[config.mk]
export PLATFORM = ihp-sg13g2
export DESIGN_NAME = move_arbiter
export DESIGN_NICKNAME = d
export VERILOG_FILES = /design/src/rtl/go_pkg.sv /design/src/rtl/move_slot.sv /design/src/rtl/move_arbiter.sv
export SDC_FILE = /design/constraint.sdc
export NUM_CORES = 1
export LEC_CHECK = 0
export ABC_CLOCK_PERIOD_IN_PS = 1700
export BUFFER_PORTS_ARGS = -buffer_cell sg13g2_buf_2
export CAP_MARGIN = 10
export CELL_PAD_IN_SITES_DETAIL_PLACEMENT = 0
export CELL_PAD_IN_SITES_GLOBAL_PLACEMENT = 1
export CORE_MARGIN = 24
export CORE_UTILIZATION = 35
export DETAILED_ROUTE_END_ITERATION = 6
export HOLD_SLACK_MARGIN = 0.1
export PLACE_DENSITY_LB_ADDON = 0.3
export SLEW_MARGIN = 20
export SYNTH_ARGS = -nofsm -noshare
export SYNTH_HDL_FRONTEND = slang
export SYNTH_HIERARCHICAL = 1
export SYNTH_SLANG_ARGS = --single-unit
[constraint.sdc]
create_clock -name clk_in -period 1.7 [get_ports clk_in]
set_input_delay 0.085 -clock clk_in [delete_from_list [all_inputs] [get_ports clk_in]]
set_output_delay 0.085 -clock clk_in [all_outputs]
set_load 0.01 [all_outputs]
[src/rtl/go_pkg.sv]
// Shared types and helpers for the move path between the input sources and
// the game FSM: the move encoding, board size and the arbiter state set.
package go_pkg;

   typedef logic [7:0] move_t;

   localparam move_t PASS_MOVE = 8'hFF;
   localparam int    BOARD_DIM = 9;

   typedef enum logic [1:0] {
      SELECT,
      ISSUE,
      WAIT_RESULT,
      GAME_DONE
   } arb_state_t;

   // True when both row and column of {row, col} fall on the board.
   function automatic logic move_is_legal_coord(input move_t m);
      return (m[7:4] < 4'(BOARD_DIM)) && (m[3:0] < 4'(BOARD_DIM));
   endfunction

endpackage

[src/rtl/move_slot.sv]
// One-entry move buffer for a single source. Captures on valid && ready,
// drops malformed moves with a one-cycle reject pulse, empties on clear,
// and is flushed and closed while block is high. load_pass inserts a pass
// move into an empty slot as if it had been captured.
module move_slot
   import go_pkg::*;
(
   input  logic       clk_in,
   input  logic       reset,
   input  logic       in_valid,
   input  logic [7:0] in_move,
   output logic       in_ready,
   input  logic       block,
   input  logic       clear,
   input  logic       load_pass,
   output logic       full,
   output logic [7:0] slot_move,
   output logic       reject
);

   logic  full_q, full_d;
   move_t data_q, data_d;
   logic  reject_q, reject_d;
   logic  capture;
   logic  well_formed;

   assign in_ready    = !full_q && !block;
   assign capture     = in_valid && in_ready;
   assign well_formed = move_is_legal_coord(in_move) || (in_move == PASS_MOVE);

   assign full      = full_q;
   assign slot_move = data_q;
   assign reject    = reject_q;

   // Next slot contents: flush/clear, capture or drop, or auto-pass load.
   always_comb begin
      // NOTE: every output gets a default first so no path leaves it unassigned (no latch).
      full_d   = full_q;
      data_d   = data_q;
      reject_d = 1'b0;
      if (block || clear) begin
         full_d = 1'b0;
      end else if (capture) begin
         if (well_formed) begin
            full_d = 1'b1;
            data_d = in_move;
         end else begin
            reject_d = 1'b1;
         end
      end else if (load_pass && !full_q) begin
         full_d = 1'b1;
         data_d = PASS_MOVE;
      end
   end

   // Slot registers.
   always_ff @(posedge clk_in) begin
      // NOTE: non-blocking assignments in clocked blocks so every flop samples pre-edge values.
      if (reset) begin
         full_q   <= 1'b0;
         reject_q <= 1'b0;
      end else begin
         full_q   <= full_d;
         reject_q <= reject_d;
      end
      // NOTE: the payload is deliberately not reset; full_q qualifies it.
      data_q <= data_d;
   end

endmodule

[src/rtl/move_arbiter.sv]
// Routes buffered moves from the local and remote sources into the game
// FSM's single move port, issuing only the source whose colour has the turn,
// and routes the FSM's accept (turn toggle) or reject back to that source.
// Optional feature: define AUTO_PASS_EN to auto-insert a pass after
// AUTO_PASS_CYCLES idle cycles on the local turn.
module move_arbiter
   import go_pkg::*;
#(
   parameter int RESULT_TIMEOUT   = 1024,
   parameter int AUTO_PASS_CYCLES = 50_000_000
) (
   input  logic       clk_in,
   input  logic       reset,
   input  logic       local_valid,
   input  logic [7:0] local_move,
   output logic       local_ready,
   input  logic       remote_valid,
   input  logic [7:0] remote_move,
   output logic       remote_ready,
   input  logic       my_color,
   input  logic       turn,
   input  logic       invalid_move,
   input  logic       game_over,
   output logic       move_avail,
   output logic [7:0] move,
   output logic       local_reject,
   output logic       remote_reject,
   output logic       timeout_err,
   output logic       busy
);

   localparam int TIMER_W = $clog2(RESULT_TIMEOUT + 1);

   arb_state_t         state_q, state_d;
   move_t              move_q, move_d;
   logic               turn_at_issue_q, turn_at_issue_d;
   logic               src_local_q, src_local_d;
   logic [TIMER_W-1:0] timer_q, timer_d;
   logic               move_avail_q, move_avail_d;
   logic               busy_q, busy_d;
   logic               local_rej_q, local_rej_d;
   logic               remote_rej_q, remote_rej_d;
   logic               timeout_q, timeout_d;

   logic  block;
   logic  local_turn;
   logic  local_clear, remote_clear;
   logic  local_full, remote_full;
   move_t local_slot_move, remote_slot_move;
   logic  local_slot_reject, remote_slot_reject;
   logic  auto_pass_load;

   assign block      = game_over || (state_q == GAME_DONE);
   assign local_turn = (turn == my_color);

   move_slot u_local_slot (
      .clk_in    (clk_in),
      .reset     (reset),
      .in_valid  (local_valid),
      .in_move   (local_move),
      .in_ready  (local_ready),
      .block     (block),
      .clear     (local_clear),
      .load_pass (auto_pass_load),
      .full      (local_full),
      .slot_move (local_slot_move),
      .reject    (local_slot_reject)
   );

   move_slot u_remote_slot (
      .clk_in    (clk_in),
      .reset     (reset),
      .in_valid  (remote_valid),
      .in_move   (remote_move),
      .in_ready  (remote_ready),
      .block     (block),
      .clear     (remote_clear),
      .load_pass (1'b0),
      .full      (remote_full),
      .slot_move (remote_slot_move),
      .reject    (remote_slot_reject)
   );

   // Arbiter next state: pick the turn-eligible slot, announce it, then
   // resolve accept / reject / timeout back onto the issuing source.
   always_comb begin
      state_d         = state_q;
      move_d          = move_q;
      turn_at_issue_d = turn_at_issue_q;
      src_local_d     = src_local_q;
      timer_d         = timer_q;
      timeout_d       = timeout_q;
      local_rej_d     = 1'b0;
      remote_rej_d    = 1'b0;
      local_clear     = 1'b0;
      remote_clear    = 1'b0;
      if (game_over) begin
         state_d = GAME_DONE;
      end else begin
         case (state_q)
            SELECT: begin
               if (local_turn && local_full) begin
                  move_d          = local_slot_move;
                  src_local_d     = 1'b1;
                  turn_at_issue_d = turn;
                  timer_d         = '0;
                  state_d         = ISSUE;
               end else if (!local_turn && remote_full) begin
                  move_d          = remote_slot_move;
                  src_local_d     = 1'b0;
                  turn_at_issue_d = turn;
                  timer_d         = '0;
                  state_d         = ISSUE;
               end
            end
            ISSUE: state_d = WAIT_RESULT;
            WAIT_RESULT: begin
               if (turn != turn_at_issue_q) begin
                  local_clear  = src_local_q;
                  remote_clear = !src_local_q;
                  state_d      = SELECT;
               end else if (invalid_move || (timer_q == TIMER_W'(RESULT_TIMEOUT))) begin
                  local_clear  = src_local_q;
                  remote_clear = !src_local_q;
                  local_rej_d  = src_local_q;
                  remote_rej_d = !src_local_q;
                  if (timer_q == TIMER_W'(RESULT_TIMEOUT)) timeout_d = 1'b1;
                  state_d      = SELECT;
               end else begin
                  timer_d = timer_q + 1'b1;
               end
            end
            default: state_d = GAME_DONE;
         endcase
      end
      move_avail_d = (state_d == ISSUE);
      busy_d       = (state_d == ISSUE) || (state_d == WAIT_RESULT);
   end

   // Arbiter registers and registered outputs.
   always_ff @(posedge clk_in) begin
      if (reset) begin
         state_q         <= SELECT;
         move_q          <= '0;
         turn_at_issue_q <= 1'b0;
         src_local_q     <= 1'b0;
         timer_q         <= '0;
         move_avail_q    <= 1'b0;
         busy_q          <= 1'b0;
         local_rej_q     <= 1'b0;
         remote_rej_q    <= 1'b0;
         timeout_q       <= 1'b0;
      end else begin
         state_q         <= state_d;
         move_q          <= move_d;
         turn_at_issue_q <= turn_at_issue_d;
         src_local_q     <= src_local_d;
         timer_q         <= timer_d;
         move_avail_q    <= move_avail_d;
         busy_q          <= busy_d;
         local_rej_q     <= local_rej_d;
         remote_rej_q    <= remote_rej_d;
         timeout_q       <= timeout_d;
      end
   end

`ifdef AUTO_PASS_EN
   localparam int IDLE_W = $clog2(AUTO_PASS_CYCLES + 1);

   logic [IDLE_W-1:0] idle_q, idle_d;
   logic              turn_prev_q;

   // Idle counter on the local turn; loads a pass into the empty local slot.
   always_comb begin
      idle_d         = idle_q;
      auto_pass_load = 1'b0;
      if (game_over || (local_valid && local_ready) || (turn != turn_prev_q)) begin
         idle_d = '0;
      end else if ((state_q == SELECT) && local_turn && !local_full) begin
         if (idle_q == IDLE_W'(AUTO_PASS_CYCLES - 1)) begin
            auto_pass_load = 1'b1;
            idle_d         = '0;
         end else begin
            idle_d = idle_q + 1'b1;
         end
      end
   end

   // Idle counter and turn-change history.
   always_ff @(posedge clk_in) begin
      if (reset) idle_q <= '0;
      else       idle_q <= idle_d;
      turn_prev_q <= turn;
   end
`else
   assign auto_pass_load = 1'b0;
`endif

   assign move_avail    = move_avail_q;
   assign move          = move_q;
   assign busy          = busy_q;
   assign timeout_err   = timeout_q;
   assign local_reject  = local_rej_q || local_slot_reject;
   assign remote_reject = remote_rej_q || remote_slot_reject;

endmodule
[ihp-sg13g2_excerpts/config.mk]
# Some lines of ihp-sg13g2/config.mk
# A value set with ?= is a default, which the design's own settings replace.
export DONT_USE_CELLS += \
sg13g2_lgcp_1 \
sg13g2_sighold \
sg13g2_slgcp_1 \
sg13g2_dfrbp_2
export CORE_MARGIN ?= 17.5
export PLACE_DENSITY ?= 0.65
export MIN_ROUTING_LAYER    ?= Metal2
export MAX_ROUTING_LAYER    ?= Metal5
[ihp-sg13g2_excerpts/tech.lef]
# Some lines of ihp-sg13g2/lef/sg13g2_tech.lef
LAYER Metal2
  TYPE ROUTING ;
  DIRECTION VERTICAL ;
  PITCH 0.48 ;
  WIDTH 0.20 ;
END Metal2
LAYER Metal3
  TYPE ROUTING ;
  DIRECTION HORIZONTAL ;
  PITCH 0.42 ;
  WIDTH 0.20 ;
END Metal3
LAYER Metal4
  TYPE ROUTING ;
  DIRECTION VERTICAL ;
  PITCH 0.48 ;
  WIDTH 0.20 ;
END Metal4
LAYER Metal5
  TYPE ROUTING ;
  DIRECTION HORIZONTAL ;
  PITCH 0.42 ;
  WIDTH 0.20 ;
END Metal5
# Some lines of ihp-sg13g2/lef/sg13g2_stdcell.lef
SITE CoreSite
  CLASS CORE ;
  SIZE 0.48 BY 3.78 ;
END CoreSite
[ihp-sg13g2_excerpts/setRC.tcl]
# Some lines of ihp-sg13g2/setRC.tcl
# Resistance in kohm and capacitance in pF, per um of wire. Final timing uses extracted values instead.
set_layer_rc -layer Metal2 -resistance 2.53519E-03 -capacitance 1.69121E-04
set_layer_rc -layer Metal3 -resistance 1.54329E-03 -capacitance 1.82832E-04
set_layer_rc -layer Metal4 -resistance 6.31424E-04 -capacitance 1.66454E-04
set_layer_rc -layer Metal5 -resistance 6.84051E-04 -capacitance 8.57431E-05
set_wire_rc -signal -resistance 2.07259E-03 -capacitance 1.73072E-04
set_wire_rc -clock -resistance 2.48603E-03 -capacitance 1.44812E-04
[ihp-sg13g2_excerpts/cells.lib]
/* Parts of the Liberty data used for synthesis and timing (excerpt, values as in the source).
   Cells: for some kinds of gate, the type with the most total area after synthesis (run 1). Some
   cells of the worst setup path after synthesis (run 1) are included. Delay tables are given for
   some arcs of that path, cut to the rows and columns near its slews and loads. Where several
   tables fit an arc's edges, the slowest sets its delay; tables that set no delay on this path are
   left out. Everything else is left out. */
/* ihp-sg13g2/lib/sg13g2_stdcell_typ_1p20V_25C.lib */
library (sg13g2_stdcell_typ_1p20V_25C) {
  delay_model : table_lookup;
  capacitive_load_unit (1,pf);
  leakage_power_unit : "1pW";
  time_unit : "1ns";
  voltage_unit : "1V";
  nom_temperature : 25;
  nom_voltage : 1.2;
  operating_conditions (sg13g2_stdcell_typ_1p20V_25C) {
    process : 1;
    temperature : 25;
    voltage : 1.2;
  }
  lu_table_template (TIMING_DELAY_7x7ds1) {
    variable_1 : input_net_transition;
    variable_2 : total_output_net_capacitance;
  }
  cell (sg13g2_a221oi_1) {
    area : 14.5152;
    cell_leakage_power : 157.856;
    pin (Y) {
      direction : "output";
      function : "!((A1*A2)+(B1*B2)+C1)";
      timing () {
        related_pin : "C1";
        timing_sense : negative_unate;
        timing_type : combinational;
        when : "(!A1 * !A2 * B1 * !B2)";
        cell_fall (TIMING_DELAY_7x7ds1) {
          index_1 ("0.0186, 0.0966");
          index_2 ("0.001, 0.0234, 0.039");
          values ( \
            "0.0251661, 0.0766591, 0.111326", \
            "0.0502462, 0.123242, 0.160686" \
          );
        }
      }
    }
    pin (A1) {
      direction : "input";
      capacitance : 0.00296655;
    }
    pin (A2) {
      direction : "input";
      capacitance : 0.00300247;
    }
    pin (B1) {
      direction : "input";
      capacitance : 0.00292453;
    }
    pin (B2) {
      direction : "input";
      capacitance : 0.00302059;
    }
    pin (C1) {
      direction : "input";
      capacitance : 0.0028559;
    }
  }
  cell (sg13g2_and2_1) {
    area : 9.072;
    pin (X) {
      direction : "output";
      function : "(A*B)";
      timing () {
        related_pin : "A";
        timing_sense : positive_unate;
        timing_type : combinational;
        cell_fall (TIMING_DELAY_7x7ds1) {
          index_1 ("0.0186, 0.0966");
          index_2 ("0.001, 0.0234, 0.039");
          values ( \
            "0.0563805, 0.112298, 0.147222", \
            "0.0899375, 0.147249, 0.182314" \
          );
        }
      }
    }
    pin (A) {
      direction : "input";
      capacitance : 0.00254256;
    }
    pin (B) {
      direction : "input";
      capacitance : 0.00253612;
    }
  }
  cell (sg13g2_buf_1) {
    area : 7.2576;
    pin (X) {
      direction : "output";
      function : "A";
      timing () {
        related_pin : "A";
        timing_sense : positive_unate;
        timing_type : combinational;
        cell_rise (TIMING_DELAY_7x7ds1) {
          index_1 ("0.0966, 0.174, 0.3294");
          index_2 ("0.0234, 0.039");
          values ( \
            "0.149228, 0.192875", \
            "0.170779, 0.214343", \
            "0.202704, 0.246186" \
          );
        }
      }
    }
    pin (A) {
      direction : "input";
      capacitance : 0.00226339;
    }
  }
  cell (sg13g2_dfrbpq_1) {
    area : 48.9888;
    cell_leakage_power : 510.516;
    pin (Q) {
      direction : "output";
      function : "IQ";
      timing () {
        related_pin : "CLK";
        timing_sense : non_unate;
        timing_type : rising_edge;
        cell_fall (TIMING_DELAY_7x7ds1) {
          index_1 ("0.0186, 0.0966, 0.174");
          index_2 ("0.001, 0.0234");
          values ( \
            "0.154285, 0.209118", \
            "0.191894, 0.246853", \
            "0.217177, 0.272107" \
          );
        }
      }
    }
    pin (CLK) {
      direction : "input";
      capacitance : 0.00276968;
    }
    pin (D) {
      direction : "input";
      capacitance : 0.00141962;
    }
    pin (RESET_B) {
      direction : "input";
      capacitance : 0.00508666;
    }
    ff (IQ,IQN) {
      clear : "RESET_B'";
      clocked_on : "CLK";
      next_state : "D";
    }
  }
  cell (sg13g2_mux2_1) {
    area : 18.144;
    cell_leakage_power : 246.339;
    pin (X) {
      direction : "output";
      function : "(!S*A0)+(S*A1)";
    }
    pin (A0) {
      direction : "input";
      capacitance : 0.00278055;
    }
    pin (A1) {
      direction : "input";
      capacitance : 0.00288461;
    }
    pin (S) {
      direction : "input";
      capacitance : 0.00505031;
    }
  }
  cell (sg13g2_nand4_1) {
    area : 10.8864;
    pin (Y) {
      direction : "output";
      function : "!(A*B*C*D)";
      timing () {
        related_pin : "B";
        timing_sense : negative_unate;
        timing_type : combinational;
        cell_fall (TIMING_DELAY_7x7ds1) {
          index_1 ("0.0966, 0.174, 0.3294");
          index_2 ("0.001, 0.0234");
          values ( \
            "0.0971045, 0.281225", \
            "0.115536, 0.311595", \
            "0.142168, 0.366828" \
          );
        }
      }
    }
    pin (A) {
      direction : "input";
      capacitance : 0.00287103;
    }
    pin (B) {
      direction : "input";
      capacitance : 0.00301034;
    }
    pin (C) {
      direction : "input";
      capacitance : 0.00302907;
    }
    pin (D) {
      direction : "input";
      capacitance : 0.00299934;
    }
  }
  cell (sg13g2_nor3_1) {
    area : 9.072;
    cell_leakage_power : 95.0841;
    pin (Y) {
      direction : "output";
      function : "!(A+B+C)";
    }
    pin (A) {
      direction : "input";
      capacitance : 0.00301098;
    }
    pin (B) {
      direction : "input";
      capacitance : 0.00302226;
    }
    pin (C) {
      direction : "input";
      capacitance : 0.00289876;
    }
  }
  cell (sg13g2_nor4_1) {
    area : 10.8864;
    pin (Y) {
      direction : "output";
      function : "!(A+B+C+D)";
      timing () {
        related_pin : "A";
        timing_sense : negative_unate;
        timing_type : combinational;
        cell_rise (TIMING_DELAY_7x7ds1) {
          index_1 ("0.0186, 0.0966");
          index_2 ("0.001, 0.0234, 0.039");
          values ( \
            "0.11587, 0.382602, 0.56597", \
            "0.141161, 0.408673, 0.592505" \
          );
        }
      }
      timing () {
        related_pin : "D";
        timing_sense : negative_unate;
        timing_type : combinational;
        cell_rise (TIMING_DELAY_7x7ds1) {
          index_1 ("0.0186, 0.0966");
          index_2 ("0.001, 0.0234");
          values ( \
            "0.0712824, 0.340684", \
            "0.0957404, 0.36616" \
          );
        }
      }
    }
    pin (A) {
      direction : "input";
      capacitance : 0.00298675;
    }
    pin (B) {
      direction : "input";
      capacitance : 0.003003;
    }
    pin (C) {
      direction : "input";
      capacitance : 0.00297233;
    }
    pin (D) {
      direction : "input";
      capacitance : 0.00283259;
    }
  }
}
-- After elaboration in Yosys (flattened, before gate mapping)
Index checks and enable logic that the tools add are counted.
- flip-flop bits (word level): 48
- output and inout bits: 15
- add/sub/neg operators: 1
- mux-type cells: 31
- equality and inequality tests: 13
- order comparisons: 4
- reductions and logical operators: 37
- bitwise logic cells: 7
- operators with widths (kind ; number):
    2-to-1 mux 11 bit ; 4
    2-to-1 mux 8 bit ; 4
    case mux 11 bit (2 select lines) ; 1
    == test 8 bit, second input constant ; 2
    < comparator 4 bit, second input constant ; 4
    2-to-1 mux 1 bit ; 16
    adder 11 x 1 -> 11 bit, second input constant ; 1
    == test 11 bit, second input constant ; 1
    2-to-1 mux 2 bit ; 5
    AND reduction 5 bit ; 2
    logical OR 1 bit ; 9
    AND reduction 3 bit ; 3
    logical AND 1 bit ; 8
    NOT 1 bit ; 7
    == test 2 bit, second input constant ; 3
    case mux 2 bit (3 select lines) ; 1
    OR reduction 3 bit ; 2
    logical NOT 1 bit ; 5
    == test 2 x 1 -> 1 bit, second input constant ; 2
    inequality test 2 bit, second input constant ; 2
    AND reduction 2 bit ; 2
    nonzero test 2 bit ; 2
    OR reduction 2 bit ; 2
    OR reduction 4 bit ; 1
    other kinds (4) ; 4

-- Longest topological paths before layout
Gate-level depths: netlist (run 1).
- word-level depth: 9
- mapped depth: 9

-- Hierarchy
Netlist (run 1), hierarchy kept.
- by module, submodules not included (module ; cells each ; instances ; sequential area each (um2) ; area an instance (um2)):
    move_arbiter ; 168 ; 1 ; 1371.7 ; 2756.0
    move_slot ; 66 ; 2 ; 489.9 ; 1075.9

-- Least setup slack after synthesis (run 1)
OpenSTA, ideal clock, no wires.
- kind: reg2reg
- from: reg timer_q[0]
- to: reg u_local_slot.data_q[0] (netlist: u_local_slot/slot_move[0])
- data required time: 1.564 ns
- stages on the path, launching flop included: 10
- arrival: 1.202 ns
- slack: 0.362 ns
- path buffers: 1
- path through: dfrbpq_1 > nor4_1 > nand4_1 > and2_1 > and2_1 > nor4_1 > buf_1 > nor3_2 > a21oi_1 > a221oi_1
- word-level cells in the longest chain between the ends: 9
- RTL lines (item ; RTL line ; text):
    from (decl) ; move_arbiter.sv:38 ; logic [TIMER_W-1:0] timer_q, timer_d;
    from (signal assigned) ; move_arbiter.sv:158 ; timer_q <= timer_d;
    == test 11 bit ; move_arbiter.sv:122 ; end else if (invalid_move || (timer_q == TIMER_W'(RESULT_TIMEOUT))) begin
    logical OR 1 bit ; move_arbiter.sv:122 ;
    2-to-1 mux 1 bit ; move_arbiter.sv:122 ;
    2-to-1 mux 1 bit ; move_arbiter.sv:118 ; if (turn != turn_at_issue_q) begin
    2-to-1 mux 1 bit ; move_arbiter.sv:100 ; case (state_q)
    2-to-1 mux 1 bit ; move_arbiter.sv:97 ; if (game_over) begin
    named net local_clear ; move_arbiter.sv:47 ; logic local_clear, remote_clear;
    logical OR 1 bit ; move_slot.sv:41 ; if (block || clear) begin
    NOT 1 bit (no line) ; -- ;
    AND reduction 3 bit (no line) ; -- ;
    to (signal assigned) ; move_slot.sv:67 ; data_q <= data_d;
    to (decl) ; move_slot.sv:22 ; move_t data_q, data_d;
The timed path passes the listed nets, and every way through them passes these cells.
A chain may end at the register's enable or synchronous reset.

-- Final worst setup path (run 1)
- from: reg timer_q[0]
- to: reg u_local_slot.data_q[6] (netlist: u_local_slot/slot_move[6])
The elaborated chain is that of the path after synthesis.

-- Cells and area after synthesis (run 1), for the excerpt's cell types
- instances and area (library cell ; number ; area (um2)):
    dfrbpq_1 ; 48 ; 2351.5
    nor3_1 ; 46 ; 417.3
    a221oi_1 ; 16 ; 232.2
    mux2_1 ; 10 ; 181.4
    nand4_1 ; 10 ; 108.9
    nor4_1 ; 7 ; 76.2
    buf_1 ; 10 ; 72.6
    and2_1 ; 7 ; 63.5
    other types (27) ; 146 ; 1404.2
    all cells ; 300 ; 4907.8

-- Slew, load and delay along the worst setup path after synthesis (run 1)
OpenSTA, ideal clock, no wires.
- kind: reg2reg
- clock arrival at the launching flip-flop: 0.0000 ns
- arc by arc (library cell ; arc ; edge in and out ; input transition (ns) ; fanout ; load (pF) ; arc delay (ns) ; output arrival (ns)):
    dfrbpq_1 ; CLK->Q ; rise->fall ; 0.0000 ; 7 ; 0.0198 ; 0.1914 ; 0.1914
    nor4_1 ; A->Y ; fall->rise ; 0.0684 ; 1 ; 0.0031 ; 0.1572 ; 0.3485
    nand4_1 ; B->Y ; rise->fall ; 0.1186 ; 3 ; 0.0077 ; 0.1582 ; 0.5067
    and2_1 ; B->X ; fall->fall ; 0.1289 ; 4 ; 0.0114 ; 0.1341 ; 0.6408
    and2_1 ; A->X ; fall->fall ; 0.0477 ; 2 ; 0.0055 ; 0.0802 ; 0.7210
    nor4_1 ; D->Y ; fall->rise ; 0.0292 ; 1 ; 0.0023 ; 0.0902 ; 0.8112
    buf_1 ; A->X ; rise->rise ; 0.1071 ; 10 ; 0.0329 ; 0.1786 ; 0.9898
    nor3_2 ; C->Y ; rise->fall ; 0.1421 ; 8 ; 0.0243 ; 0.0968 ; 1.0865
    a21oi_1 ; A1->Y ; fall->rise ; 0.0716 ; 1 ; 0.0029 ; 0.0762 ; 1.1627
    a221oi_1 ; C1->Y ; rise->fall ; 0.0575 ; 1 ; 0.0014 ; 0.0388 ; 1.2015
- arrival: 1.2015 ns
- data required time: 1.5636 ns
- slack: 0.3620 ns

==> flow_summary.rst, run 1 <==
.. list-table::
   :header-rows: 1

   * - Metric
     - Value
   * - Outcome
     - completed
   * - Fraction of the yosys area taken by sequential cells
     - a little under half
   * - Antenna diodes
     - 0
   * - Overflow left after global routing
     - 0
   * - Post-Synthesis Cells
     - 300
   * - Wire length of the first global-routing pass
     - approximately 15 mm
   * - Count of distinct cell types in the synthesized netlist
     - 35
   * - Number of DRC violations after detailed routing
     - 0
   * - Clock H-tree levels
     - 3
   * - Post-CTS setup-driven buffer insertion count
     - 0
   * - Die boundary width
     - between 150 and 200 um
   * - Data arrival, critical path
     - 1.63 ns
   * - Pwr/cell area
     - slightly above 400 nW/um^2
   * - Transition time of the tightest slew-check pin
     - 0.314 ns
   * - Floorplan core area
     - roughly 13000 sq um
   * - CTS sink cnt
     - 48
   * - Clock-pin slew on the worst setup and hold paths
     - 0.05 ns
   * - Number of stages on the worst hold path
     - 3
   * - Library cell used as clock root buffer
     - sg13g2_buf_4
   * - Hold Violations, Final
     - 0
   * - Number of fillers in the final layout
     - 837
   * - Post-Place Setup Slack
     - around 0.025 ns
   * - Final routed wire length divided by cell count
     - 24.0 um
   * - Relative slew margins
     - 87.5%
   * - Depth of the worst register-to-register path
     - 8
   * - Highest fanout seen on the critical path
     - 8
   * - Peak supply drop
     - 0.00607 V
   * - Net count, final
     - roughly 430
   * - Register bit count reported by yosys
     - 48
   * - Total standard cell area after synthesis
     - around 4900 sq um
   * - RSZ-0062 raised after global routing
     - no
   * - Remaining antenna violation count
     - 0
   * - Average instance area after synthesis
     - ~16 sq um
   * - Maximum root-to-sink buffer count
     - 2
   * - Final worst slack
     - 0.146 ns
   * - Kind of critical path
     - reg -> reg
   * - Initial standard-cell utilization of the core
     - 36.7%
   * - Average via count per standard cell
     - 6.03
   * - Number of max-slew violations in the final report
     - 0
   * - Final min period
     - roughly 1.6 ns
   * - Pins over their fanout limit
     - 0
   * - Gpl congestion
     - roughly 0.48
   * - Worst-skew pair later-pin latency
     - roughly 0.23 ns
   * - Metal3 usage in global routing
     - ~7.5%
   * - I/O pin total
     - 39
   * - Required time reported for the critical path endpoint
     - roughly 1.8 ns
   * - Well tap count
     - 0
   * - # rows
     - 30
   * - Global-route layer with the greatest usage
     - Metal2
   * - Kind of end point of the critical path
     - flop
   * - Fmax achieved
     - 643 MHz
   * - Die Y-Extent
     - 166 um
   * - Max-Cap Viols
     - 0
   * - Class of the tightest hold or removal check
     - in -> reg
   * - Worst clock skew
     - roughly 0.0045 ns
   * - Global routing Metal2 resource utilization
     - 12.3%
   * - Number of setup violations in the final report
     - 0
   * - Iteration count of the initial detailed-routing pass
     - 4
   * - Floorplan die area
     - between 20000 and 30000 sq um
   * - Area Growth Syn to Fin
     - 18.7%
   * - Synthesis Warnings
     - 5
   * - Number of buffers inserted by port buffering
     - 38
   * - Leakage Power
     - 0.491 uW
   * - Number of antenna violations at the first check in global routing
     - 0
   * - Fraction of the cycle the final worst path needs
     - 91.4%
   * - Total via count after detailed routing
     - ~2400
   * - Routed wire length
     - between 9 and 10 mm
   * - Vias in the first global route
     - between 2000 and 2500
   * - Maximum number of pins on one net before global-route repair
     - 9
   * - Detailed-placement wirelength estimate
     - about 7.6 mm
   * - Global-route track usage on Metal4
     - 0%
   * - Startpoint class of the critical path
     - flop
   * - Final total negative setup slack
     - 0 ns
   * - Total clock buffers created by CTS
     - 9
   * - Total Routing Usage GR
     - ~4.8%
   * - Ratio of cells with drive above 1 in the final layout
     - 15.8%
   * - Clock tree from TritonCTS
     - built
   * - Iteration-0 DRC Markers
     - 172
==> state kept, by name, summed over array words and instances, names as in the netlist <==
register,flops
busy,1
local_rej_q,1
timeout_err,1
move,8
move_avail,1
u_local_slot/full,1
src_local_q,1
state_q,2
u_remote_slot/full,1
timer_q,11
u_local_slot/slot_move,8
u_local_slot/reject,1
remote_rej_q,1
u_remote_slot/reject,1
u_remote_slot/slot_move,8
turn_at_issue_q,1
==> cells by family after synthesis <==
logic type	Yosys count	share of synthesized area, %
AO/OA/AOI/OAI	50	11.2
XOR/XNOR	11	3.25
buffers and inverters	21	3.81
flip-flops	48	47.9
multiplexers	10	3.70
other	4	0.592
AND/OR/NAND/NOR	156	29.5
==> what timing repair did <==
action,CTS,global route
endpoints found under the setup margin,0,15
hold buffers,4,2
gates resized for setup,0,2
hold endpoints to repair,8,2
==> path summary, 6_finish.rpt <==
| path | start | end | slack, ns |
|---|---|---|---|
| min | remote_move[6] | u_remote_slot/slot_move[6]$_SDFFCE_PN1P_ | 0.11 |
| max | timer_q[0]$_SDFFE_PP0P_ | u_local_slot/slot_move[6]$_SDFFCE_PN1P_ | 0.15 |
| max reg2reg | timer_q[0]$_SDFFE_PP0P_ | u_local_slot/slot_move[6]$_SDFFCE_PN1P_ | 0.15 |
| min reg2reg | timeout_err$_SDFFE_PP0P_ | timeout_err$_SDFFE_PP0P_ | 0.29 |
==> layout by cell type (no fill, tap or decap), types with 4 or more instances in the layout <==
master,synthesis,final
sg13g2_nand3_1,6,6
sg13g2_nor3_1,46,46
sg13g2_nand2_1,12,12
sg13g2_a22oi_1,5,5
sg13g2_tiehi,3,48
sg13g2_a21oi_1,25,25
sg13g2_nor2_2,4,4
sg13g2_nor4_1,7,6
sg13g2_xor2_1,8,8
sg13g2_buf_2,0,40
sg13g2_inv_1,7,7
sg13g2_dlygate4sd3_1,0,6
sg13g2_o21ai_1,4,4
sg13g2_nand4_1,10,10
sg13g2_buf_1,10,18
sg13g2_and2_1,7,7
sg13g2_a221oi_1,16,16
sg13g2_nor2_1,35,35
sg13g2_or2_1,6,6
sg13g2_dfrbpq_1,48,48
sg13g2_buf_4,2,9
sg13g2_mux2_1,10,10
==> worst max-delay path, stage by stage, from the launching register on <==
cell and delay [ns]:
sg13g2_dfrbpq_1 0.23, sg13g2_nor4_1 0.19, sg13g2_nand4_1 0.16, sg13g2_and2_1 0.14
sg13g2_and2_1 0.10, sg13g2_nor4_2 0.17, sg13g2_buf_2 0.18, sg13g2_nor3_1 0.06
sg13g2_a221oi_1 0.16
==> routing by layer <==
metal	wire length [um]	up-vias
Metal2	5370	1098
Metal5	0	-
Metal3	4150	52
Metal4	219	0
Metal1	-	1292
==> cells in the mapped netlist <==
library cell / instances / share of area (%)
sg13g2_or3_2: 3 / 0.89
sg13g2_or3_1: 3 / 0.78
sg13g2_nand2b_1: 3 / 0.55
sg13g2_or2_1: 6 / 1.1
sg13g2_nor4_1: 7 / 1.6
sg13g2_nand4_1: 10 / 2.2
sg13g2_a22oi_1: 5 / 1.1
sg13g2_and2_1: 7 / 1.3
sg13g2_nor3_2: 2 / 0.67
sg13g2_buf_1: 10 / 1.5
sg13g2_buf_4: 2 / 0.59
sg13g2_tielo: 1 / 0.15
sg13g2_inv_1: 7 / 0.78
sg13g2_nor3_1: 46 / 8.5
sg13g2_a21oi_1: 25 / 4.6
sg13g2_xnor2_1: 3 / 0.89
sg13g2_or2_2: 1 / 0.22
sg13g2_nand2b_2: 1 / 0.30
sg13g2_and3_1: 2 / 0.52
sg13g2_buf_8: 2 / 0.96
sg13g2_nor2_2: 4 / 0.89
sg13g2_nand3b_1: 1 / 0.26
sg13g2_nand2_2: 2 / 0.44
sg13g2_dfrbpq_1: 48 / 48
sg13g2_tiehi: 3 / 0.44
sg13g2_o21ai_1: 4 / 0.74
sg13g2_nor4_2: 1 / 0.44
sg13g2_and4_1: 1 / 0.30
sg13g2_nor2b_1: 3 / 0.55
sg13g2_nand3_1: 6 / 1.1
sg13g2_a221oi_1: 16 / 4.7
sg13g2_nor2_1: 35 / 5.2
sg13g2_mux2_1: 10 / 3.7
sg13g2_xor2_1: 8 / 2.4
sg13g2_nand2_1: 12 / 1.8
==> metrics by stage <==
stage               instance area [sq um]  hold slack [ns]  util, %  total power [uW]  cells
global placement                     5580            0.274     41.7              1930    390
detailed placement                   5580            0.276     41.7              1940    390
global route                         5830            0.106     43.5              2460    405
floorplan                            5240            0.191        -              1840    346
CTS                                  5780            0.101     43.2              2380    403
finish                               5830            0.112     43.5              2360    405
==> final cells by class <==
cell class	instances	area, sq um	area share, %
clock buffers	9	131	2.24
tie cells	50	363	6.23
flip-flops and latches	48	2350	40.4
repair buffers	64	591	10.2
inverters	7	38.1	0.654
multi-input cells	227	2350	40.4
==> power breakdown <==
part           internal (uW)  switching (uW)
sequential              1620            55.0
clock                    195             243
combinational            114             141
total                   1930             438
(Power assumes the default switching activity.)
==> run 2, diff against run 1 <==
- MAX_ROUTING_LAYER: unset -> Metal4
==> flow_summary.rst, run 2 (same netlist as run 1, synthesis figures left out) <==
.. list-table::
   :header-rows: 1

   * - Metric
     - Value
   * - Number of max-slew violations in the final report
     - 0
   * - Total Routing Usage GR
     - approximately 6.7%
   * - Fmax achieved
     - about 650 MHz
   * - Overflow left after global routing
     - 0
   * - Antenna diodes
     - 0
   * - Number of antenna violations at the first check in global routing
     - 0
   * - RSZ-0062 raised after global routing
     - no
   * - Metal4 wire length
     - about 140 um
   * - Clock H-tree levels
     - 3
   * - Number of stages on the worst hold path
     - 3
   * - Final Cell Area
     - between 5000 and 6000 sq um
   * - Leakage Power
     - ~0.49 uW
   * - Number of setup violations in the final report
     - 0
   * - Well tap count
     - 0
   * - Post-Place Setup Slack
     - approximately 0.025 ns
   * - Relative slew margins
     - between 80% and 90%
   * - I/O pin total
     - 39
   * - Final min period
     - around 1.5 ns
   * - Number of DRC violations after detailed routing
     - 0
   * - Die boundary width
     - ~170 um
   * - Area Growth Syn to Fin
     - 18.7%
   * - Post-CTS setup-driven buffer insertion count
     - 0
   * - Final routed wire length divided by cell count
     - roughly 24 um
   * - Ratio of cells with drive above 1 in the final layout
     - ~16%
   * - Vias in the first global route
     - 2473
   * - Flip-flop count of the largest register after layout
     - 11
   * - Detailed-placement wirelength estimate
     - roughly 7.6 mm
   * - Max-Cap Viols
     - 0
   * - Data arrival, critical path
     - around 1.6 ns
   * - Initial standard-cell utilization of the core
     - around 37%
   * - Kind of end point of the critical path
     - flop
   * - Class of the tightest hold or removal check
     - in -> reg
   * - Kind of cell adding the most delay to the critical path
     - simple AND/OR/NAND/NOR gates
   * - Gpl congestion
     - 0.595
   * - Pwr/cell area
     - approximately 410 nW/um^2
   * - Wire length of the first global-routing pass
     - between 15 and 20 mm
   * - Total via count after detailed routing
     - between 2000 and 2500
   * - Clock-pin slew on the worst setup and hold paths
     - roughly 0.050 ns
   * - Clock tree from TritonCTS
     - built
   * - Startpoint class of the critical path
     - flop
   * - Final worst slack
     - roughly 0.16 ns
   * - Most frequent cells in the layout
     - 48 x sg13g2_dfrbpq_1, 48 x sg13g2_tiehi, 46 x sg13g2_nor3_1, 40 x sg13g2_buf_2, 35 x sg13g2_nor2_1
   * - Final total negative setup slack
     - 0 ns
   * - Fraction of the cycle the final worst path needs
     - roughly 90%
   * - Pins over their fanout limit
     - 0
   * - Depth of the worst register-to-register path
     - 9
   * - Overall power consumption
     - between 2000 and 2500 uW
   * - Peak supply drop
     - 0.00608 V
   * - Worst-case register-to-register setup slack
     - about 0.16 ns
   * - Kind of critical path
     - reg -> reg
   * - Library cell used as clock root buffer
     - sg13g2_buf_4
   * - Maximum number of pins on one net before global-route repair
     - 9
   * - Iteration count of the initial detailed-routing pass
     - 4
   * - Worst path slowest cell
     - sg13g2_dfrbpq_1
   * - Number of buffers inserted by port buffering
     - 38
   * - Net count, final
     - ~430
   * - Routed wire length
     - ~10 mm
   * - Final hold slack
     - ~0.11 ns
   * - Floorplan core area
     - between 10000 and 15000 sq um
   * - Floorplan die area
     - between 20000 and 30000 sq um
   * - Hold Violations, Final
     - 0
   * - Remaining antenna violation count
     - 0
   * - Highest fanout seen on the critical path
     - 8
   * - Critical path, cell by cell
     - nor4_1 -> nand4_1 -> and2_1 -> and2_1 -> nor4_1 -> buf_1 -> buf_2 -> nor3_1 -> a221oi_1
   * - Biggest cell delay along the critical path
     - 0.23 ns
   * - Routed length on Metal2
     - approximately 5.5 mm
   * - Bufs and invs on worst path
     - 2
   * - Average via count per standard cell
     - between 5 and 6
   * - Transition time of the tightest slew-check pin
     - around 0.32 ns
   * - Register ranked first by flip-flop count
     - timer_q
   * - Iteration-0 DRC Markers
     - 153
   * - Stages on the worst setup path
     - 9
   * - Metal3 routed wirelength
     - 4.14 mm
   * - Die Y-Extent
     - 166 um
   * - Total clock buffers created by CTS
     - 9
   * - Worst-skew pair later-pin latency
     - 0.23 ns
   * - Cell area reported after detailed placement
     - about 5600 sq um
   * - # rows
     - 30
   * - Maximum root-to-sink buffer count
     - 2
   * - Outcome
     - completed
   * - Worst clock skew
     - just under 0.005 ns
   * - CTS sink cnt
     - between 40 and 50
   * - Required time reported for the critical path endpoint
     - 1.79 ns
## run 2: cell counts in the layout (fill, tap and decap cells not counted)
Identical to the previous run, type by type.
## run 2: power breakdown
group	total (uW)	switching (uW)	internal (uW)
Sequential	1670	55.0	1620
Clock	442	247	195
Combinational	254	141	114
Total	2370	442	1930
## run 2: repair_timing
item | in CTS | in global routing
hold buffers | 4 | 2
setup endpoints to repair | 0 | 16
hold endpoints to repair | 8 | 2
resized for setup | 0 | 2
## run 2: stage by stage
| stage | utilization [%] | instances |
|---|---|---|
| finish | 43.5 | 405 |
| global route | 43.5 | 405 |
| CTS | 43.2 | 403 |
| detailed placement | 41.7 | 390 |
| global placement | 41.7 | 390 |
| floorplan | - | 346 |
## run 2: cell type report
class / instances / area (sq um)
tie: 50 / 363
fill: 837 / 7560
multi-input combinational: 227 / 2350
clock buffer: 9 / 131
inverter: 7 / 38.1
timing repair buffer: 64 / 591
sequential: 48 / 2350
## run 2: routing by layer
| metal | track usage [%] | part of all wire, % |
|---|---|---|
| Metal3 | 7.43 | 43 |
| Metal2 | 12.3 | 56 |
| Metal4 | 0 | 1.4 |
| Metal5 | - | 0 |
## run 2: path summary, 6_finish.rpt
check | start | endpoint
worst max register to register | timer_q[0]$_SDFFE_PP0P_ | u_remote_slot/slot_move[0]$_SDFFCE_PN1P_
worst min register to register | timeout_err$_SDFFE_PP0P_ | timeout_err$_SDFFE_PP0P_
worst min-delay path | remote_move[1] | u_remote_slot/slot_move[1]$_SDFFCE_PN1P_
worst max-delay path | timer_q[0]$_SDFFE_PP0P_ | u_remote_slot/slot_move[0]$_SDFFCE_PN1P_
## run 2: worst min-delay path, cell delays in order
cell	delay (ns)
sg13g2_buf_2	0.07
sg13g2_nor3_1	0.05
sg13g2_a221oi_1	0.08
==> run 3, diff against run 2 <==
- ABC_AREA: unset -> 1
==> flow_summary.rst, run 3 <==
.. list-table::
   :header-rows: 1

   * - Metric
     - Value
   * - Metal3 usage in global routing
     - ~7.5%
   * - Placed cell count
     - 432
   * - Die Y-Extent
     - 167 um
   * - Initial standard-cell utilization of the core
     - approximately 37%
   * - Routed wire length
     - 9.15 mm
   * - Flip-flop count of the largest register after layout
     - 11
   * - Kind of cell adding the most delay to the critical path
     - buffers and inverters
   * - I/O pin total
     - 39
   * - Pwr/cell area
     - 449 nW/um^2
   * - Number of max-slew violations in the final report
     - 0
   * - Most frequently used cell type in the post-synthesis netlist
     - sg13g2_nand2_1
   * - # rows
     - 30
   * - Largest cells by area after synthesis
     - sg13g2_dfrbpq_1 48%, sg13g2_nand2_2 8.2%, sg13g2_nand2_1 7.8%
   * - Launch point of the worst hold path
     - local_valid
   * - Well tap count
     - 0
   * - Bufs and invs on worst path
     - 3
   * - Fraction of the yosys area taken by sequential cells
     - around 48%
   * - Average instance area after synthesis
     - between 10 and 15 sq um
   * - Number of stages on the worst hold path
     - 5
   * - Final routed wire length divided by cell count
     - 20.6 um
   * - Maximum number of pins on one net before global-route repair
     - 9
   * - Prevailing post-synth register cell
     - sg13g2_dfrbpq_1
   * - Number of DRC violations after detailed routing
     - 0
   * - Synthesis Warnings
     - 5
   * - Clock-pin slew on the worst setup and hold paths
     - ~0.050 ns
   * - CTS sink cnt
     - 48
   * - Detailed-placement wirelength estimate
     - ~7.5 mm
   * - Overflow left after global routing
     - 0
   * - Worst-skew pair later-pin latency
     - roughly 0.23 ns
   * - Clock H-tree levels
     - 3
   * - Final total negative setup slack
     - 0 ns
   * - Number of antenna violations at the first check in global routing
     - 0
   * - Class of the tightest hold or removal check
     - in -> reg
   * - Capture instance of the worst register-to-register path
     - u_remote_slot/slot_move[6]$_SDFFCE_PN1P_
   * - Commonest cells in the synthesized netlist
     - 53 x sg13g2_nand2_1, 48 x sg13g2_dfrbpq_1, 37 x sg13g2_nand2_2
   * - Number of fillers in the final layout
     - slightly below 900
   * - Biggest cell delay along the critical path
     - 0.36 ns
   * - Final min period
     - ~1.5 ns
   * - Required time reported for the critical path endpoint
     - 1.81 ns
   * - Final Cell Area
     - 5780 sq um
   * - Hold Violations, Final
     - 0
   * - Floorplan die area
     - approximately 28000 sq um
   * - Wire length of the first global-routing pass
     - between 10 and 15 mm
   * - Data arrival, critical path
     - about 1.6 ns
   * - Depth of the worst register-to-register path
     - 8
   * - Critical path, cell by cell
     - dlygate4sd3_1 -> buf_2 -> xnor2_1 -> nand2_2 -> o21ai_1 -> nand3_1 -> nor2_2 -> buf_1 -> o21ai_1 -> a21oi_1
   * - Vias in the first global route
     - between 2000 and 2500
   * - Dominant cell type by area after synthesis
     - sg13g2_dfrbpq_1
   * - Transition time of the tightest slew-check pin
     - 0.454 ns
   * - Final hold slack
     - 0.131 ns
   * - Leakage Power
     - roughly 0.49 uW
   * - Iteration-0 DRC Markers
     - just under 90
   * - Hold Path Sink
     - u_local_slot/reject$_SDFF_PP0_
   * - Kind of critical path
     - in -> reg
   * - Fraction of the cycle the final worst path needs
     - 89.7%
   * - Total standard cell area after synthesis
     - 4920 sq um
   * - Global routing Metal2 resource utilization
     - 11.6%
   * - Fmax achieved
     - 656 MHz
   * - Highest fanout seen on the critical path
     - 8
   * - Count of distinct cell types in the synthesized netlist
     - 24
   * - Ratio of cells with drive above 1 in the final layout
     - 20.4%
   * - Most used cell along the critical path
     - sg13g2_o21ai_1
   * - Worst-case register-to-register setup slack
     - 0.30 ns
   * - Iteration count of the initial detailed-routing pass
     - 4
   * - Number of setup violations in the final report
     - 0
   * - Register bit count reported by yosys
     - 48
   * - Multi-input combinational cell area
     - ~2300 sq um
   * - Kind of end point of the critical path
     - flop
   * - Total clock buffers created by CTS
     - 9
   * - Die boundary width
     - approximately 170 um
   * - RSZ-0062 raised after global routing
     - no
   * - Post-Synthesis Cells
     - 344
   * - Sequential cell area
     - 2350 sq um
   * - Clock tree from TritonCTS
     - built
   * - Proportion of netlist area held by the largest area contributor
     - a little under half
   * - Most frequent cells in the layout
     - 53 x sg13g2_nand2_1, 48 x sg13g2_dfrbpq_1, 48 x sg13g2_tiehi, 38 x sg13g2_buf_2, 37 x sg13g2_nand2_2
   * - Antenna diodes
     - 0
   * - Worst path slowest cell
     - sg13g2_dlygate4sd3_1
   * - Most common library cell in the layout ignoring fill and taps
     - sg13g2_nand2_1
   * - Library cell used as clock root buffer
     - sg13g2_buf_4
   * - Max-Cap Viols
     - 0
   * - Average via count per standard cell
     - 5.18
   * - Total via count after detailed routing
     - approximately 2300
   * - Peak supply drop
     - 0.00478 V
   * - Startpoint class of the critical path
     - input port
   * - Cell area reported after detailed placement
     - between 5000 and 6000 sq um
   * - Global-route track usage on Metal4
     - 0%
   * - Remaining antenna violation count
     - 0
   * - Global-route layer with the greatest usage
     - Metal2
   * - Net count, final
     - ~470
   * - Final Non-Filler Cells
     - 445
   * - Reg2reg start
     - state_q[0]$_SDFF_PP0_
   * - Number of buffers inserted by port buffering
     - 38
   * - Floorplan core area
     - between 10000 and 15000 sq um
   * - Gpl congestion
     - roughly 0.62
   * - Relative slew margins
     - about four fifths
   * - Worst clock skew
     - approximately 0.0030 ns
   * - Register ranked first by flip-flop count
     - timer_q
   * - Pins over their fanout limit
     - 0
   * - Total Routing Usage GR
     - ~6.5%
   * - Area Growth Syn to Fin
     - 17.5%
   * - Outcome
     - completed
   * - Maximum root-to-sink buffer count
     - 2
run 3: cell count changes after synthesis, moves of 8 or more:
cell and change:
sg13g2_a221oi_1 -16, sg13g2_a21oi_1 +11, sg13g2_o21ai_1 +11, sg13g2_nand2_2 +35, sg13g2_inv_1 +22, sg13g2_nor3_1 -39
sg13g2_mux2_1 -10, sg13g2_nor2b_1 +8, sg13g2_nand2b_1 +8, sg13g2_nand2_1 +41, sg13g2_xor2_1 -8, sg13g2_nand3_1 +9
run 3: worst min-delay path, cell delays in order:
cell            delay (ns)
sg13g2_buf_2          0.06
sg13g2_nand2_2        0.04
sg13g2_a21oi_1        0.04
sg13g2_nand2_1        0.07
sg13g2_nor2_1         0.04
run 3: kinds of logic after synthesis:
kind of cell,after synthesis,share of synthesized area [%]
buf+inv,40,5.68
other cells,4,0.590
compound gates,54,10.2
xor+xnor,2,0.590
simple gates,196,35.1
flops,48,47.8
run 3: per-stage QoR:
stage	setup WS, ns	power, uW	utilization (%)
floorplan	0.340	2070	-
global placement	0.233	2180	41.6
detailed placement	0.170	2190	41.6
CTS	0.0551	2630	42.9
global route	0.0371	2730	43.0
finish	0.175	2600	43.0
run 3: power by group:
part / internal [uW] / switching, uW
logic: 175 / 222
registers: 1710 / 64.8
clock network: 194 / 234
run 3: worst max-delay path by stage:
stage / startpoint / slack, ns / cells after the start / to
6_report: turn / 0.17 / 10 / move[2]$_SDFFE_PP0P_
5_1_grt: turn / 0.04 / 10 / move[7]$_SDFFE_PP0P_
4_1_cts: game_over / 0.06 / 11 / u_local_slot/slot_move[0]$_SDFFCE_PN1P_
3_5_place_dp: state_q[0]$_SDFF_PP0_ / 0.17 / 9 / u_local_slot/slot_move[0]$_SDFFCE_PN1P_
3_3_place_gp: state_q[0]$_SDFF_PP0_ / 0.23 / 9 / u_local_slot/slot_move[2]$_SDFFCE_PN1P_
2_1_floorplan: state_q[0]$_SDFF_PP0_ / 0.34 / 10 / u_local_slot/slot_move[0]$_SDFFCE_PN1P_
run 3: routing by layer:
| layer | up-vias | wire length [um] | part of all wire [%] |
|---|---|---|---|
| Metal1 | 1306 | - | - |
| Metal2 | 982 | 4860 | 53 |
| Metal3 | 17 | 4180 | 46 |
| Metal4 | 0 | 102 | 1.1 |
| Metal5 | - | 0 | 0 |
run 3: repair_timing:
action | 4_1_cts | 5_1_grt
resized for setup | 0 | 0
hold endpoints to repair | 6 | 0
endpoints found under the setup margin | 0 | 8
setup buffers | 0 | 1
hold buffers | 3 | 0
run 3: layout make-up:
type / instances / share of cell area, %
repair buffers: 57 / 8.95
flip-flops and latches: 48 / 40.7
tie cells: 50 / 6.28
inverters: 29 / 2.73
multi-input cells: 252 / 39.1
clock buffers: 9 / 2.26
